--- config.mk ---
export PLATFORM = ihp-sg13g2
export DESIGN_NAME = traffic_phase_arbiter
export DESIGN_NICKNAME = d
export VERILOG_FILES = /design/src/rtl/traffic_phase_arbiter.sv
export SDC_FILE = /design/constraint.sdc
export NUM_CORES = 1
export LEC_CHECK = 0
export ABC_AREA = 1
export BUFFER_PORTS_ARGS = -buffer_cell sg13g2_buf_2
export CAP_MARGIN = 25
export CELL_PAD_IN_SITES_DETAIL_PLACEMENT = 0
export CELL_PAD_IN_SITES_GLOBAL_PLACEMENT = 2
export CORE_MARGIN = 24
export CORE_UTILIZATION = 37
export DETAILED_ROUTE_END_ITERATION = 12
export PLACE_DENSITY_LB_ADDON = 0.1
export SLEW_MARGIN = 20
export SYNTH_ARGS = -nofsm -noshare
export SYNTH_HDL_FRONTEND = slang
export SYNTH_SLANG_ARGS = --single-unit
--- constraint.sdc ---
create_clock -name clk -period 1.8 [get_ports clk]
set_input_delay 0.09 -clock clk [delete_from_list [all_inputs] [get_ports clk]]
set_output_delay 0.09 -clock clk [all_outputs]
set_load 0.01 [all_outputs]
--- src/rtl/traffic_phase_arbiter.sv ---
// rtl/traffic_phase_arbiter.sv - tick-driven two-street phase sequencer with pedestrian and emergency arbitration
//
// Purpose:
//   Sequences street A / street B green time: ARA -> AG -> AY -> ARB -> BG -> BY -> ARA.
//   Pedestrian pulses are latched until served at the entry of the green that
//   lets the pedestrian cross. A pending request can also cut the opposite
//   green short once its minimum green has elapsed. Emergency levels (A has
//   priority over B) either hold their own green or preempt the other green.
//   Every output is a register.
//
// Ports:
//   clk        in   system clock
//   rst_n      in   asynchronous active-low reset
//   tick       in   one-cycle 1 Hz pulse; all timing advances only on tick
//   ped_req_a  in   pulse, request to cross street A (served during B green)
//   ped_req_b  in   pulse, request to cross street B (served during A green)
//   emg_a      in   level, emergency vehicle on street A
//   emg_b      in   level, emergency vehicle on street B
//   street_a   out  {red,yellow,green} one-hot lamps, street A
//   street_b   out  {red,yellow,green} one-hot lamps, street B
//   walk_a     out  walk lamp, crossing A
//   walk_b     out  walk lamp, crossing B
//   remain     out  seconds left in the current phase
//   phase      out  state code ARA=0 AG=1 AY=2 ARB=3 BG=4 BY=5
//   emg_active out  current green is being held by an emergency

module traffic_phase_arbiter #(
    parameter int unsigned T_GREEN     = 25,
    parameter int unsigned T_YELLOW    = 3,
    parameter int unsigned T_ALLRED    = 2,
    parameter int unsigned T_MIN_GREEN = 8,
    parameter int unsigned T_WALK      = 10
) (
    input  logic       clk,
    input  logic       rst_n,
    input  logic       tick,
    input  logic       ped_req_a,
    input  logic       ped_req_b,
    input  logic       emg_a,
    input  logic       emg_b,
    output logic [2:0] street_a,
    output logic [2:0] street_b,
    output logic       walk_a,
    output logic       walk_b,
    output logic [7:0] remain,
    output logic [2:0] phase,
    output logic       emg_active
);

    typedef enum logic [2:0] {
        ST_ARA = 3'd0,
        ST_AG  = 3'd1,
        ST_AY  = 3'd2,
        ST_ARB = 3'd3,
        ST_BG  = 3'd4,
        ST_BY  = 3'd5
    } state_t;

    localparam logic [7:0] GREEN_TIME  = 8'(T_GREEN);
    localparam logic [7:0] YELLOW_TIME = 8'(T_YELLOW);
    localparam logic [7:0] ALLRED_TIME = 8'(T_ALLRED);
    localparam logic [7:0] WALK_TIME   = 8'(T_WALK);
    // A green may be cut short once remain has fallen to this value,
    // i.e. after T_MIN_GREEN ticks of green have been shown.
    localparam logic [7:0] EARLY_LIMIT = 8'(T_GREEN - T_MIN_GREEN + 1);

    localparam logic [2:0] LAMP_GREEN  = 3'b001;
    localparam logic [2:0] LAMP_YELLOW = 3'b010;
    localparam logic [2:0] LAMP_RED    = 3'b100;

    state_t     r_state;
    state_t     w_next_state;
    logic [7:0] r_remain;
    logic [7:0] w_next_remain;
    logic       r_pend_a;
    logic       r_pend_b;
    logic       r_walk_a;
    logic       r_walk_b;
    logic [7:0] r_walk_cnt_a;
    logic [7:0] r_walk_cnt_b;
    logic [2:0] r_street_a;
    logic [2:0] r_street_b;
    logic       r_emg_active;

    logic       w_emg_any;
    logic       w_last;
    logic       w_early_a;
    logic       w_early_b;
    logic       w_enter_ag;
    logic       w_enter_bg;
    logic       w_serve_a;
    logic       w_serve_b;
    logic       w_hold_next;

    function automatic logic [2:0] lamp_a(input state_t s);
        case (s)
            ST_AG:   lamp_a = LAMP_GREEN;
            ST_AY:   lamp_a = LAMP_YELLOW;
            default: lamp_a = LAMP_RED;
        endcase
    endfunction

    function automatic logic [2:0] lamp_b(input state_t s);
        case (s)
            ST_BG:   lamp_b = LAMP_GREEN;
            ST_BY:   lamp_b = LAMP_YELLOW;
            default: lamp_b = LAMP_RED;
        endcase
    endfunction

    assign w_emg_any = emg_a | emg_b;
    assign w_last    = (r_remain == 8'd1);
    // Pedestrians waiting to cross A shorten A's green, and vice versa.
    assign w_early_a = r_pend_a && !w_emg_any && (r_remain <= EARLY_LIMIT);
    assign w_early_b = r_pend_b && !w_emg_any && (r_remain <= EARLY_LIMIT);

    always_comb begin
        w_next_state  = r_state;
        w_next_remain = r_remain;
        if (tick) begin
            case (r_state)
                ST_ARA, ST_ARB: begin
                    if (w_last) begin
                        w_next_remain = GREEN_TIME;
                        if (emg_a) begin
                            w_next_state = ST_AG;
                        end else if (emg_b) begin
                            w_next_state = ST_BG;
                        end else if (r_state == ST_ARA) begin
                            w_next_state = ST_AG;
                        end else begin
                            w_next_state = ST_BG;
                        end
                    end else begin
                        w_next_remain = r_remain - 8'd1;
                    end
                end
                ST_AG: begin
                    if (emg_a) begin
                        // Held green: countdown frozen until release.
                        w_next_remain = r_remain;
                    end else if (emg_b || w_early_a || w_last) begin
                        w_next_state  = ST_AY;
                        w_next_remain = YELLOW_TIME;
                    end else begin
                        w_next_remain = r_remain - 8'd1;
                    end
                end
                ST_AY: begin
                    if (w_last) begin
                        w_next_state  = ST_ARB;
                        w_next_remain = ALLRED_TIME;
                    end else begin
                        w_next_remain = r_remain - 8'd1;
                    end
                end
                ST_BG: begin
                    if (emg_a) begin
                        w_next_state  = ST_BY;
                        w_next_remain = YELLOW_TIME;
                    end else if (emg_b) begin
                        w_next_remain = r_remain;
                    end else if (w_early_b || w_last) begin
                        w_next_state  = ST_BY;
                        w_next_remain = YELLOW_TIME;
                    end else begin
                        w_next_remain = r_remain - 8'd1;
                    end
                end
                ST_BY: begin
                    if (w_last) begin
                        w_next_state  = ST_ARA;
                        w_next_remain = ALLRED_TIME;
                    end else begin
                        w_next_remain = r_remain - 8'd1;
                    end
                end
                default: begin
                    w_next_state  = ST_ARA;
                    w_next_remain = ALLRED_TIME;
                end
            endcase
        end
    end

    assign w_enter_ag = (w_next_state == ST_AG) && (r_state != ST_AG);
    assign w_enter_bg = (w_next_state == ST_BG) && (r_state != ST_BG);
    // A request pulse arriving on the entry cycle is served directly.
    assign w_serve_b  = w_enter_ag && !w_emg_any && (r_pend_b || ped_req_b);
    assign w_serve_a  = w_enter_bg && !w_emg_any && (r_pend_a || ped_req_a);
    assign w_hold_next = ((w_next_state == ST_AG) && emg_a) ||
                         ((w_next_state == ST_BG) && emg_b && !emg_a);

    always_ff @(posedge clk or negedge rst_n) begin
        if (!rst_n) begin
            r_state      <= ST_ARA;
            r_remain     <= ALLRED_TIME;
            r_street_a   <= LAMP_RED;
            r_street_b   <= LAMP_RED;
            r_emg_active <= 1'b0;
        end else begin
            r_state      <= w_next_state;
            r_remain     <= w_next_remain;
            r_street_a   <= lamp_a(w_next_state);
            r_street_b   <= lamp_b(w_next_state);
            r_emg_active <= w_hold_next;
        end
    end

    always_ff @(posedge clk or negedge rst_n) begin
        if (!rst_n) begin
            r_pend_a <= 1'b0;
            r_pend_b <= 1'b0;
        end else begin
            r_pend_a <= w_serve_a ? 1'b0 : (r_pend_a | ped_req_a);
            r_pend_b <= w_serve_b ? 1'b0 : (r_pend_b | ped_req_b);
        end
    end

    // Walk lamps time out on their own tick count, independent of the phase
    // countdown; any emergency kills them immediately.
    always_ff @(posedge clk or negedge rst_n) begin
        if (!rst_n) begin
            r_walk_a     <= 1'b0;
            r_walk_cnt_a <= 8'd0;
        end else if (w_emg_any) begin
            r_walk_a     <= 1'b0;
            r_walk_cnt_a <= 8'd0;
        end else if (w_serve_a) begin
            r_walk_a     <= 1'b1;
            r_walk_cnt_a <= WALK_TIME;
        end else if (tick && r_walk_a) begin
            if (r_walk_cnt_a == 8'd1) begin
                r_walk_a <= 1'b0;
            end
            r_walk_cnt_a <= r_walk_cnt_a - 8'd1;
        end
    end

    always_ff @(posedge clk or negedge rst_n) begin
        if (!rst_n) begin
            r_walk_b     <= 1'b0;
            r_walk_cnt_b <= 8'd0;
        end else if (w_emg_any) begin
            r_walk_b     <= 1'b0;
            r_walk_cnt_b <= 8'd0;
        end else if (w_serve_b) begin
            r_walk_b     <= 1'b1;
            r_walk_cnt_b <= WALK_TIME;
        end else if (tick && r_walk_b) begin
            if (r_walk_cnt_b == 8'd1) begin
                r_walk_b <= 1'b0;
            end
            r_walk_cnt_b <= r_walk_cnt_b - 8'd1;
        end
    end

    assign street_a   = r_street_a;
    assign street_b   = r_street_b;
    assign walk_a     = r_walk_a;
    assign walk_b     = r_walk_b;
    assign remain     = r_remain;
    assign phase      = r_state;
    assign emg_active = r_emg_active;

endmodule
# Yosys cells after proc, flatten, opt, wreduce, memory -nomap -nowiden
# Cells that the tools add are included.
# totals
regBits	38
latch_bits	0
ramBits	0
romBits	0
inputBits	7
memories	0
# op_classes
add_sub_neg	3
n_mul	0
div_mod_pow	0
n_lt_le_gt_ge	1
eq_ne	16
shift	0
n_mux	39
n_bitwise	3
reduce_logical	33
# ops
operator	n
8-bit 2-to-1 mux	13
3-bit 2-to-1 mux	12
8-bit one-hot mux with 4 select lines	1
8-bit by 1-bit == test with 1-bit output, second input constant	3
8-bit by 1-bit subtractor with 8-bit output, second input constant	3
1-bit logical AND	15
3-bit one-hot mux with 5 select lines	1
3-bit == test, second input constant	4
3-bit one-hot mux with 2 select lines	2
3-bit nonzero test	4
1-bit 2-to-1 mux	10
3-bit by 2-bit == test with 1-bit output, second input constant	3
8-bit by 5-bit less-or-equal comparator with 1-bit output, second input constant	1
3-bit by 1-bit == test with 1-bit output, second input constant	2
1-bit logical OR	6
3-bit inequality test, second input constant	2
2-bit AND reduction	2
2-bit OR reduction	2
3-bit zero test	1
3-bit by 1-bit inequality test with 1-bit output, second input constant	1
1-bit OR	3
3-bit AND reduction	1
1-bit zero test	2
2-bit inequality test, second input constant	1

# Longest topological paths before layout
# Gate-level depths: netlist of run 1.
# depth
word_depth	16
ltp_mapped	15

# Worst setup path before layout of run 1
# No wires, ideal clock.
# synth_timing
kind	register to register
startpoint	reg r_state[0], in the netlist phase[0]
endpoint	reg r_walk_cnt_a[1]
setup_ns	0.119
t_arrival_ns	1.222
required_ns	1.681
slack_ns	0.459
stages_incl_launch_ff	15
path_buffers	0
cell_sequence	dfrbpq_1 inv_1 nor3_2 nor2_1 nand2_1 nor2b_1 nor2b_1 nand2_2 nor2b_2 nand2_2 nand2b_2 nand3_1 inv_2 a21oi_1 nand2_1
# synth_between
elab_chain_len	13
elab_cells_between_ends	28
classes_between	eq/ne: 7; mux: 15; reduce/logical: 6
# synth_lines
item	line_no	source
start, declared	71	state_t r_state;
start signal, assigned	202	r_state <= w_next_state;
3-bit zero test	121, 129	
3-bit 2-to-1 mux	129	end else if (r_state == ST_ARA) begin
3-bit 2-to-1 mux	127	end else if (emg_b) begin
3-bit 2-to-1 mux	125	if (emg_a) begin
3-bit 2-to-1 mux	123	if (w_last) begin
3-bit one-hot mux with 5 select lines	121	case (r_state)
3-bit 2-to-1 mux	120	if (tick) begin
3-bit == test	187	assign w_enter_bg = (w_next_state == ST_BG) && (r_state != ST_BG);
1-bit logical AND (*)	187	
1-bit logical AND (*) (2 in series)	190	assign w_serve_a = w_enter_bg && !w_emg_any && (r_pend_a || ped_req_a);
8-bit 2-to-1 mux	229	end else if (w_serve_a) begin
8-bit 2-to-1 mux	226	end else if (w_emg_any) begin
end signal, assigned	236	r_walk_cnt_a <= r_walk_cnt_a - 8'd1;
end, declared	79	logic [7:0] r_walk_cnt_a;
# Every way passes the cells marked *; elsewhere a longest branch is shown, timed or not.
# A chain may end at the register's enable or synchronous reset.

# Final worst setup path of run 1
# layout_timing
startpoint	reg r_remain[5], in the netlist remain[5]
endpoint	reg r_walk_cnt_b[3]
# layout_between
elab_chain_len	14
elab_cells_between_ends	24
classes_between	order compare: 1; eq/ne: 2; mux: 12; reduce/logical: 9
# layout_lines
item	line_no	source
start, declared	73	logic [7:0] r_remain;
start signal, assigned	203	r_remain <= w_next_remain;
8-bit by 5-bit less-or-equal comparator with 1-bit output	114, 115	
1-bit logical AND (on tied branches)	115, 114	
1-bit logical OR (on tied branches)	163, 142	
3-bit 2-to-1 mux / 1-bit logical OR (equally long branches)	163, 142	
3-bit 2-to-1 mux (on tied branches)	161, 142	
3-bit 2-to-1 mux (on tied branches)	158, 139	
3-bit one-hot mux with 5 select lines (*)	121	
3-bit 2-to-1 mux (*)	120	
via w_next_state[0]	72	state_t w_next_state;
3-bit by 1-bit == test with 1-bit output (*)	186	assign w_enter_ag = (w_next_state == ST_AG) && (r_state != ST_AG);
1-bit logical AND (*)	186	
1-bit logical AND (*) (2 in series)	189	assign w_serve_b = w_enter_ag && !w_emg_any && (r_pend_b || ped_req_b);
8-bit 2-to-1 mux	247	end else if (w_serve_b) begin
8-bit 2-to-1 mux	244	end else if (w_emg_any) begin
end signal, assigned	254	r_walk_cnt_b <= r_walk_cnt_b - 8'd1;
end, declared	80	logic [7:0] r_walk_cnt_b;
# The timed path passes the listed nets; every way through them passes the cells marked *.

==> results of run 1 <==
[final timing paths]
kind | start | endpoint | slack, ns | cells after the start
setup / recovery | remain[5]$_DFFE_PN0P_ | r_walk_cnt_b[3]$_DFFE_PN0P_ | 0.25 | 12
hold / removal | ped_req_a | r_pend_a$_DFF_PN0_ | 0.07 | 3
setup reg to reg | remain[5]$_DFFE_PN0P_ | r_walk_cnt_b[3]$_DFFE_PN0P_ | 0.25 | 12
hold reg to reg | walk_a$_DFFE_PN0P_ | walk_a$_DFFE_PN0P_ | 0.32 | 2
max in group asynchronous | rst_n | remain[0]$_DFFE_PN0P_ | 1.18 | 3
min in group asynchronous | rst_n | r_walk_cnt_a[5]$_DFFE_PN0P_ | 0.08 | 1
[report_power, final]
part	internal (mW)	switching, mW
clock	0.186	0.197
sequential	1.38	0.0995
combinational	0.289	0.443
[final cells by class]
| type | count | area [um^2] | share of cell area (%) |
|---|---|---|---|
| timing repair buffer | 39 | 330 | 7.69 |
| multi-input combinational | 196 | 1780 | 41.4 |
| clock buffer | 9 | 131 | 3.04 |
| clock inverter | 2 | 10.9 | 0.253 |
| inverter | 32 | 181 | 4.22 |
| sequential | 38 | 1860 | 43.3 |
[stage by stage]
stage	hold slack, ns	cells	area, um^2	setup slack [ns]
detailed placement	0.306	305	4150	0.245
finish	0.0689	316	4290	0.246
CTS	0.0624	316	4290	0.225
global placement	0.305	305	4150	0.235
floorplan	0.187	268	3840	0.459
global route	0.0500	316	4290	0.00135
[critical path, delay by kind of cell, from the launching register on]
family,cells,cell delay [ns]
AOI/OAI and AO/OA,1,0.07
buffers and inverters,1,0.16
DFF,1,0.22
and+or+nand+nor,10,0.97
[layer usage]
metal | track usage [%] | share of wire [%]
Metal5 | 0 | 0
Metal4 | 0 | 1.4
Metal3 | 7.02 | 41
Metal2 | 13.0 | 58
[state kept, by name, indices dropped and copies added (netlist names)]
register,flops
r_walk_cnt_a,8
phase,3
emg_active,1
street_b,3
r_pend_b,1
walk_b,1
r_walk_cnt_b,8
remain,8
street_a,3
walk_a,1
r_pend_a,1
[logic make-up after synthesis]
group / count (synthesis) / share of synthesized area [%]
xor gates and xnor gates: 12 / 4.53
AOI/OAI and AO/OA: 32 / 8.21
DFF: 38 / 48.4
buffers and inverters: 34 / 5.29
and+or+nand+nor: 152 / 33.6
[layout by cell type, fill, tap and decap left out, drive strengths merged, types with 2 or more instances in the layout]
cell / synthesis / layout
inv: 32 / 34
buf: 2 / 48
dfrbpq: 38 / 38
nand2: 57 / 57
nor2b: 7 / 7
nand4: 7 / 7
nor3: 11 / 11
a21o: 2 / 2
nand3: 17 / 17
and2: 2 / 2
a22oi: 4 / 4
o21ai: 11 / 11
nand2b: 2 / 2
xor2: 5 / 5
nor4: 2 / 2
xnor2: 7 / 7
nor2: 44 / 44
a21oi: 15 / 15
nand3b: 2 / 2
==> metrics.md, run 1 <==
| Metric | Value |
|---|---|
| Synth top area cells | dfrbpq_1 48%, nand2_1 9.3%, nor2_1 7.4% |
| Ratio of final minimum period to clock period | 86.3% |
| Slowest stage delay, CP | 0.23 ns |
| Leak | 369 nW |
| TritonCTS clock tree | done |
| Final Hold Viols | 0 |
| CP max FO | 8 |
| Mapped cell area | 3840 um^2 |
| Initial Util | 38.4% |
| WP data required | 1.91 ns |
| WL Metal2 | 4.14 mm |
| Die Span Y | 150 um |
| CP Launch Type | flip-flop |
| CTS Buf Count | 9 |
| Largest net degree at the start of global routing | 9 |
| Initial antenna violation count | 0 |
| Core area | 10,000 um^2 |
| Share of the yosys chip area belonging to registers | 48.4% |
| Primary FF master, synth | dfrbpq_1 |
| Final wirelength | 7.20 mm |
| Clk slew on worst S/H paths | 0.04 ns |
| # IOs | 27 |
| Final core utilization | 42.9% |
| Tapcells | 0 |
| Max VDD drop | 4.99 mV |
| Cell taking the most area after synthesis | dfrbpq_1 |
| Total track usage | 4.82% |
| Crit. End Element | flip-flop |
| Clock sinks | 38 |
| Post-synthesis register bit count | 38 |
| Drt wl/cell | 22.8 um |
| Crit path cell chain | nor3_2 > nand3_1 > nand2_1 > nor2b_1 > nand2_2 > nor2b_2 > a21oi_2 > nand3_1 > buf_1 > nand3_1 > nand2_1 > nand2_1 |
| H-tree levels | 3 |
| Final Power | 2.59 mW |
| WL Metal3 | 2.96 mm |
| Mapped Nets | 275 |
| Routed vias | 1,821 |
| DRC | 0 |
| Worst min path class | primary input to flip-flop |
| Max Cap Viol | 0 |
| Fin. max-slew vios | 0 |
| GPL Wtd Cong | 0.461 |
| Worst-margin pin slew | 0.241 ns |
| Worst path slowest cell | nand3_1 |
| Global-route wire length before repair | 12.0 mm |
| Final setup viols | 0 |
| Number of cell rows | 26 |
| Fin crit period | 1.55 ns |
| Setup Buffers After CTS | 0 |
| Number of routed nets with antenna violations | 0 |
| Instance count of the mapped netlist | 268 |
| Status | complete, no violations |
| Pwr Density | 604 nW/um^2 |
| Top-count cell post-synth | nand2_1 |
| Critical path class | flip-flop to flip-flop |
| # fillers | 647 |
| Later-pin clock latency in the skew report | 0.23 ns |
| Max clock buf depth | 2 |
| Share of layout cells above drive strength 1 | 18.4% |
| Post-synth top cells | 49 x nand2_1, 39 x nor2_1, 38 x dfrbpq_1 |
| N_diodes | 0 |
| Max-fanout violation count | 0 |
| Pre-antenna DRT Iters | 4 |
| Yosys synthesis warning count | 1 |
| Avg Cell Area, Syn | 14.3 um^2 |
| CTS Hold Bufs | 0 |
| Die area | 22,500 um^2 |
| Post-layout nets | 323 |
| Vias in the first global route | 1,945 |
| Layout area overhead | 11.7% |
| Skew final | 0.00383 ns |
| PortBufs | 26 |
| Crit path arrival time | 1.67 ns |
| # resized after CTS | 0 |
| Synth top area share | 48.4% |
| TNS Setup | 0 ns |
| Clk root buf | buf_4 |
| Slew margin rel. | 90.4% |
| Yosys cell types | 28 |
| Fmax | 0.643 GHz |
| Metal4 WL | 98 um |
| Detailed router's first-iteration violation count | 111 |
| Unrepaired setup endpoints after global routing | no |
| GRT Residual Overflow | 0 |
| Vias per cell | 5.76 |
| Die W | 150 um |
| DP Wirelength | 5.71 mm |
No activity file was read; power rests on OpenSTA's default activity.
==> run 2: changes to the inputs <==
==> constraint.sdc (replaced) <==
create_clock -name clk -period 1.8 [get_ports clk]
set_input_delay 0 -clock clk [delete_from_list [all_inputs] [get_ports clk]]
set_output_delay 0 -clock clk [all_outputs]
set_load 0.01 [all_outputs]
==> metrics.md, run 2 (synthesis gave the netlist of run 1 again) <==
| Metric | Value |
|---|---|
| Crit. End Element | flip-flop |
| Die W | 150 um |
| Initial antenna violation count | 0 |
| Post-layout nets | 326 |
| Skew final | 0.00354 ns |
| Pwr Density | 596 nW/um^2 |
| Combinational power share | 28.1% |
| TNS Setup | 0 ns |
| CP Depth | 16 |
| Worst min path class | primary input to flip-flop |
| Hold_ws | 0.0740 ns |
| GPL Wtd Cong | 0.463 |
| Max Cap Viol | 0 |
| Share of layout cells above drive strength 1 | 18.5% |
| Total track usage | 4.76% |
| Crit path buf inv count | 4 |
| Reg2Reg Launch Point | remain[5]$_DFFE_PN0P_ |
| Ratio of final minimum period to clock period | 86.8% |
| Vias per cell | 5.71 |
| Global-route wire length before repair | 11.8 mm |
| CP Launch Type | primary input |
| Final instance area | 4360 um^2 |
| Worst Setup SP | emg_b |
| Detailed router's first-iteration violation count | 87 |
| Final setup viols | 0 |
| Number of routed nets with antenna violations | 0 |
| Max clock buf depth | 2 |
| DP Wirelength | 5.58 mm |
| Net Sw Frac | 28.6% |
| Non-Filler Instances | 319 |
| Fmax | 0.640 GHz |
| Clk slew on worst S/H paths | 0.04 ns |
| Drt wl/cell | 22.7 um |
| # fillers | 649 |
| R2R cell count | 12 |
| Clock sinks | 38 |
| # IOs | 27 |
| Hold Crit Depth | 3 |
| Clock power share | 15.0% |
| Worst path slowest cell | dlygate4sd3_1 |
| Fin crit period | 1.56 ns |
| RR Endpoint | r_walk_cnt_b[1]$_DFFE_PN0P_ |
| Pre-antenna DRT Iters | 5 |
| H-tree levels | 3 |
| Core area | 10,000 um^2 |
| Worst-margin pin slew | 0.245 ns |
| GRT Residual Overflow | 0 |
| Later-pin clock latency in the skew report | 0.23 ns |
| Layout area overhead | 13.4% |
| Status | complete, no violations |
| PortBufs | 26 |
| Initial Util | 38.4% |
| Family with the most delay on the worst path | simple AND/OR/NAND/NOR gates |
| Crit path arrival time | 1.67 ns |
| Register area | 1860 um^2 |
| Die Span Y | 150 um |
| Crit path to | r_walk_cnt_b[1]$_DFFE_PN0P_ |
| Multi-input logic area | 1780 um^2 |
| Tapcells | 0 |
| Max VDD drop | 8.62 mV |
| Slowest stage delay, CP | 0.36 ns |
| Largest net degree at the start of global routing | 9 |
| Vias in the first global route | 1,895 |
| CP max FO | 8 |
| # resized after CTS | 0 |
| Number of cell rows | 26 |
| Slew margin rel. | 90.2% |
| TritonCTS clock tree | done |
| Final wirelength | 7.24 mm |
| Sw power | 744 uW |
| Final Hold Viols | 0 |
| DRC | 0 |
| Most numerous cell on the critical path | nand2_1 |
| DP Area | 4130 um^2 |
| WP data required | 1.91 ns |
| Final core utilization | 43.6% |
| Max-fanout violation count | 0 |
| Leak | 364 nW |
| CTS Buf Count | 9 |
| Unrepaired setup endpoints after global routing | no |
| Pint | 1.86 mW |
| Die area | 22,500 um^2 |
| Routed vias | 1,821 |
| Most common cell after layout, fill and taps aside | nand2_1 |
| R2r setup slk | 0.24 ns |
| Most frequent cells in the layout | 49 x nand2_1, 39 x nor2_1, 38 x dfrbpq_1, 30 x inv_1, 26 x buf_2 |
| Post-Place Cells | 302 |
| Fin. max-slew vios | 0 |
| Sequential Power Share | 56.8% |
| Critical path class | primary input to flip-flop |
| N_diodes | 0 |
| Clk root buf | buf_4 |
| Crit path cell chain | dlygate4sd3_1 > buf_2 > inv_1 > nand2_2 > nor2b_1 > nand3_1 > nand2_1 > nand2_1 > nand2_1 > nand2_1 > a21oi_2 > nand3_1 > buf_1 > nand3_1 > nand2_1 > nand2_1 |
run 2: cell types whose count changed in the layout (fill, tap and decap cells not counted), sizes merged:
cell,previous run,this run
buf,48,47
dlygate4sd3,0,4
run 2: power by group through the flow:
stage / sequential (mW) / combinational [mW] / clock, mW
after floorplan: 1.50 / 0.451 / 0
after global placement: 1.49 / 0.744 / 0
after detailed placement: 1.49 / 0.730 / 0
after CTS: 1.48 / 0.739 / 0.403
after global routing: 1.50 / 0.827 / 0.443
final: 1.48 / 0.731 / 0.391
run 2: worst min-delay path by stage:
stage | startpoint | slack (ns) | endpoint
after floorplan | rst_n | 0.1 | emg_active$_DFF_PN0_
after global placement | ped_req_a | 0.21 | r_pend_a$_DFF_PN0_
after detailed placement | ped_req_a | 0.22 | r_pend_a$_DFF_PN0_
after CTS | rst_n | 0.002 | r_walk_cnt_a[6]$_DFFE_PN0P_
after global routing | emg_a | 0.07 | emg_active$_DFF_PN0_
final | emg_a | 0.07 | emg_active$_DFF_PN0_
run 2: routing by layer:
metal   track usage, %  up-vias  wire length [um]
Metal5               0        -                 0
Metal2            12.2      809              4080
Metal4               0        0                50
Metal3            7.39       18              3110
Metal1               -      994                 -
run 2: tightest hold or removal path, delay by kind of cell:
kind | cells | cell delay [ns]
compound gates | 1 | 0.09
buf+inv | 2 | 0.18
run 2: cell type report:
cell class                 count  share of cell area (%)
multi-input combinational    196                    40.8
inverter                      32                    4.16
sequential                    38                    42.7
clock buffer                   9                    3.00
clock inverter                 2                   0.250
timing repair buffer          42                    9.07
run 2: repair_timing:
item                       in CTS  in global routing
hold buffers                    3                  1
setup endpoints to repair       0                  4
hold endpoints to repair        3                  6
setup buffers                   0                  2
run 2: metrics by stage:
step                power, mW  setup WS (ns)
floorplan                1.95          0.459
global placement         2.23          0.170
CTS                      2.62          0.158
global route             2.77         0.0660
detailed placement       2.22          0.185
finish                   2.60          0.238
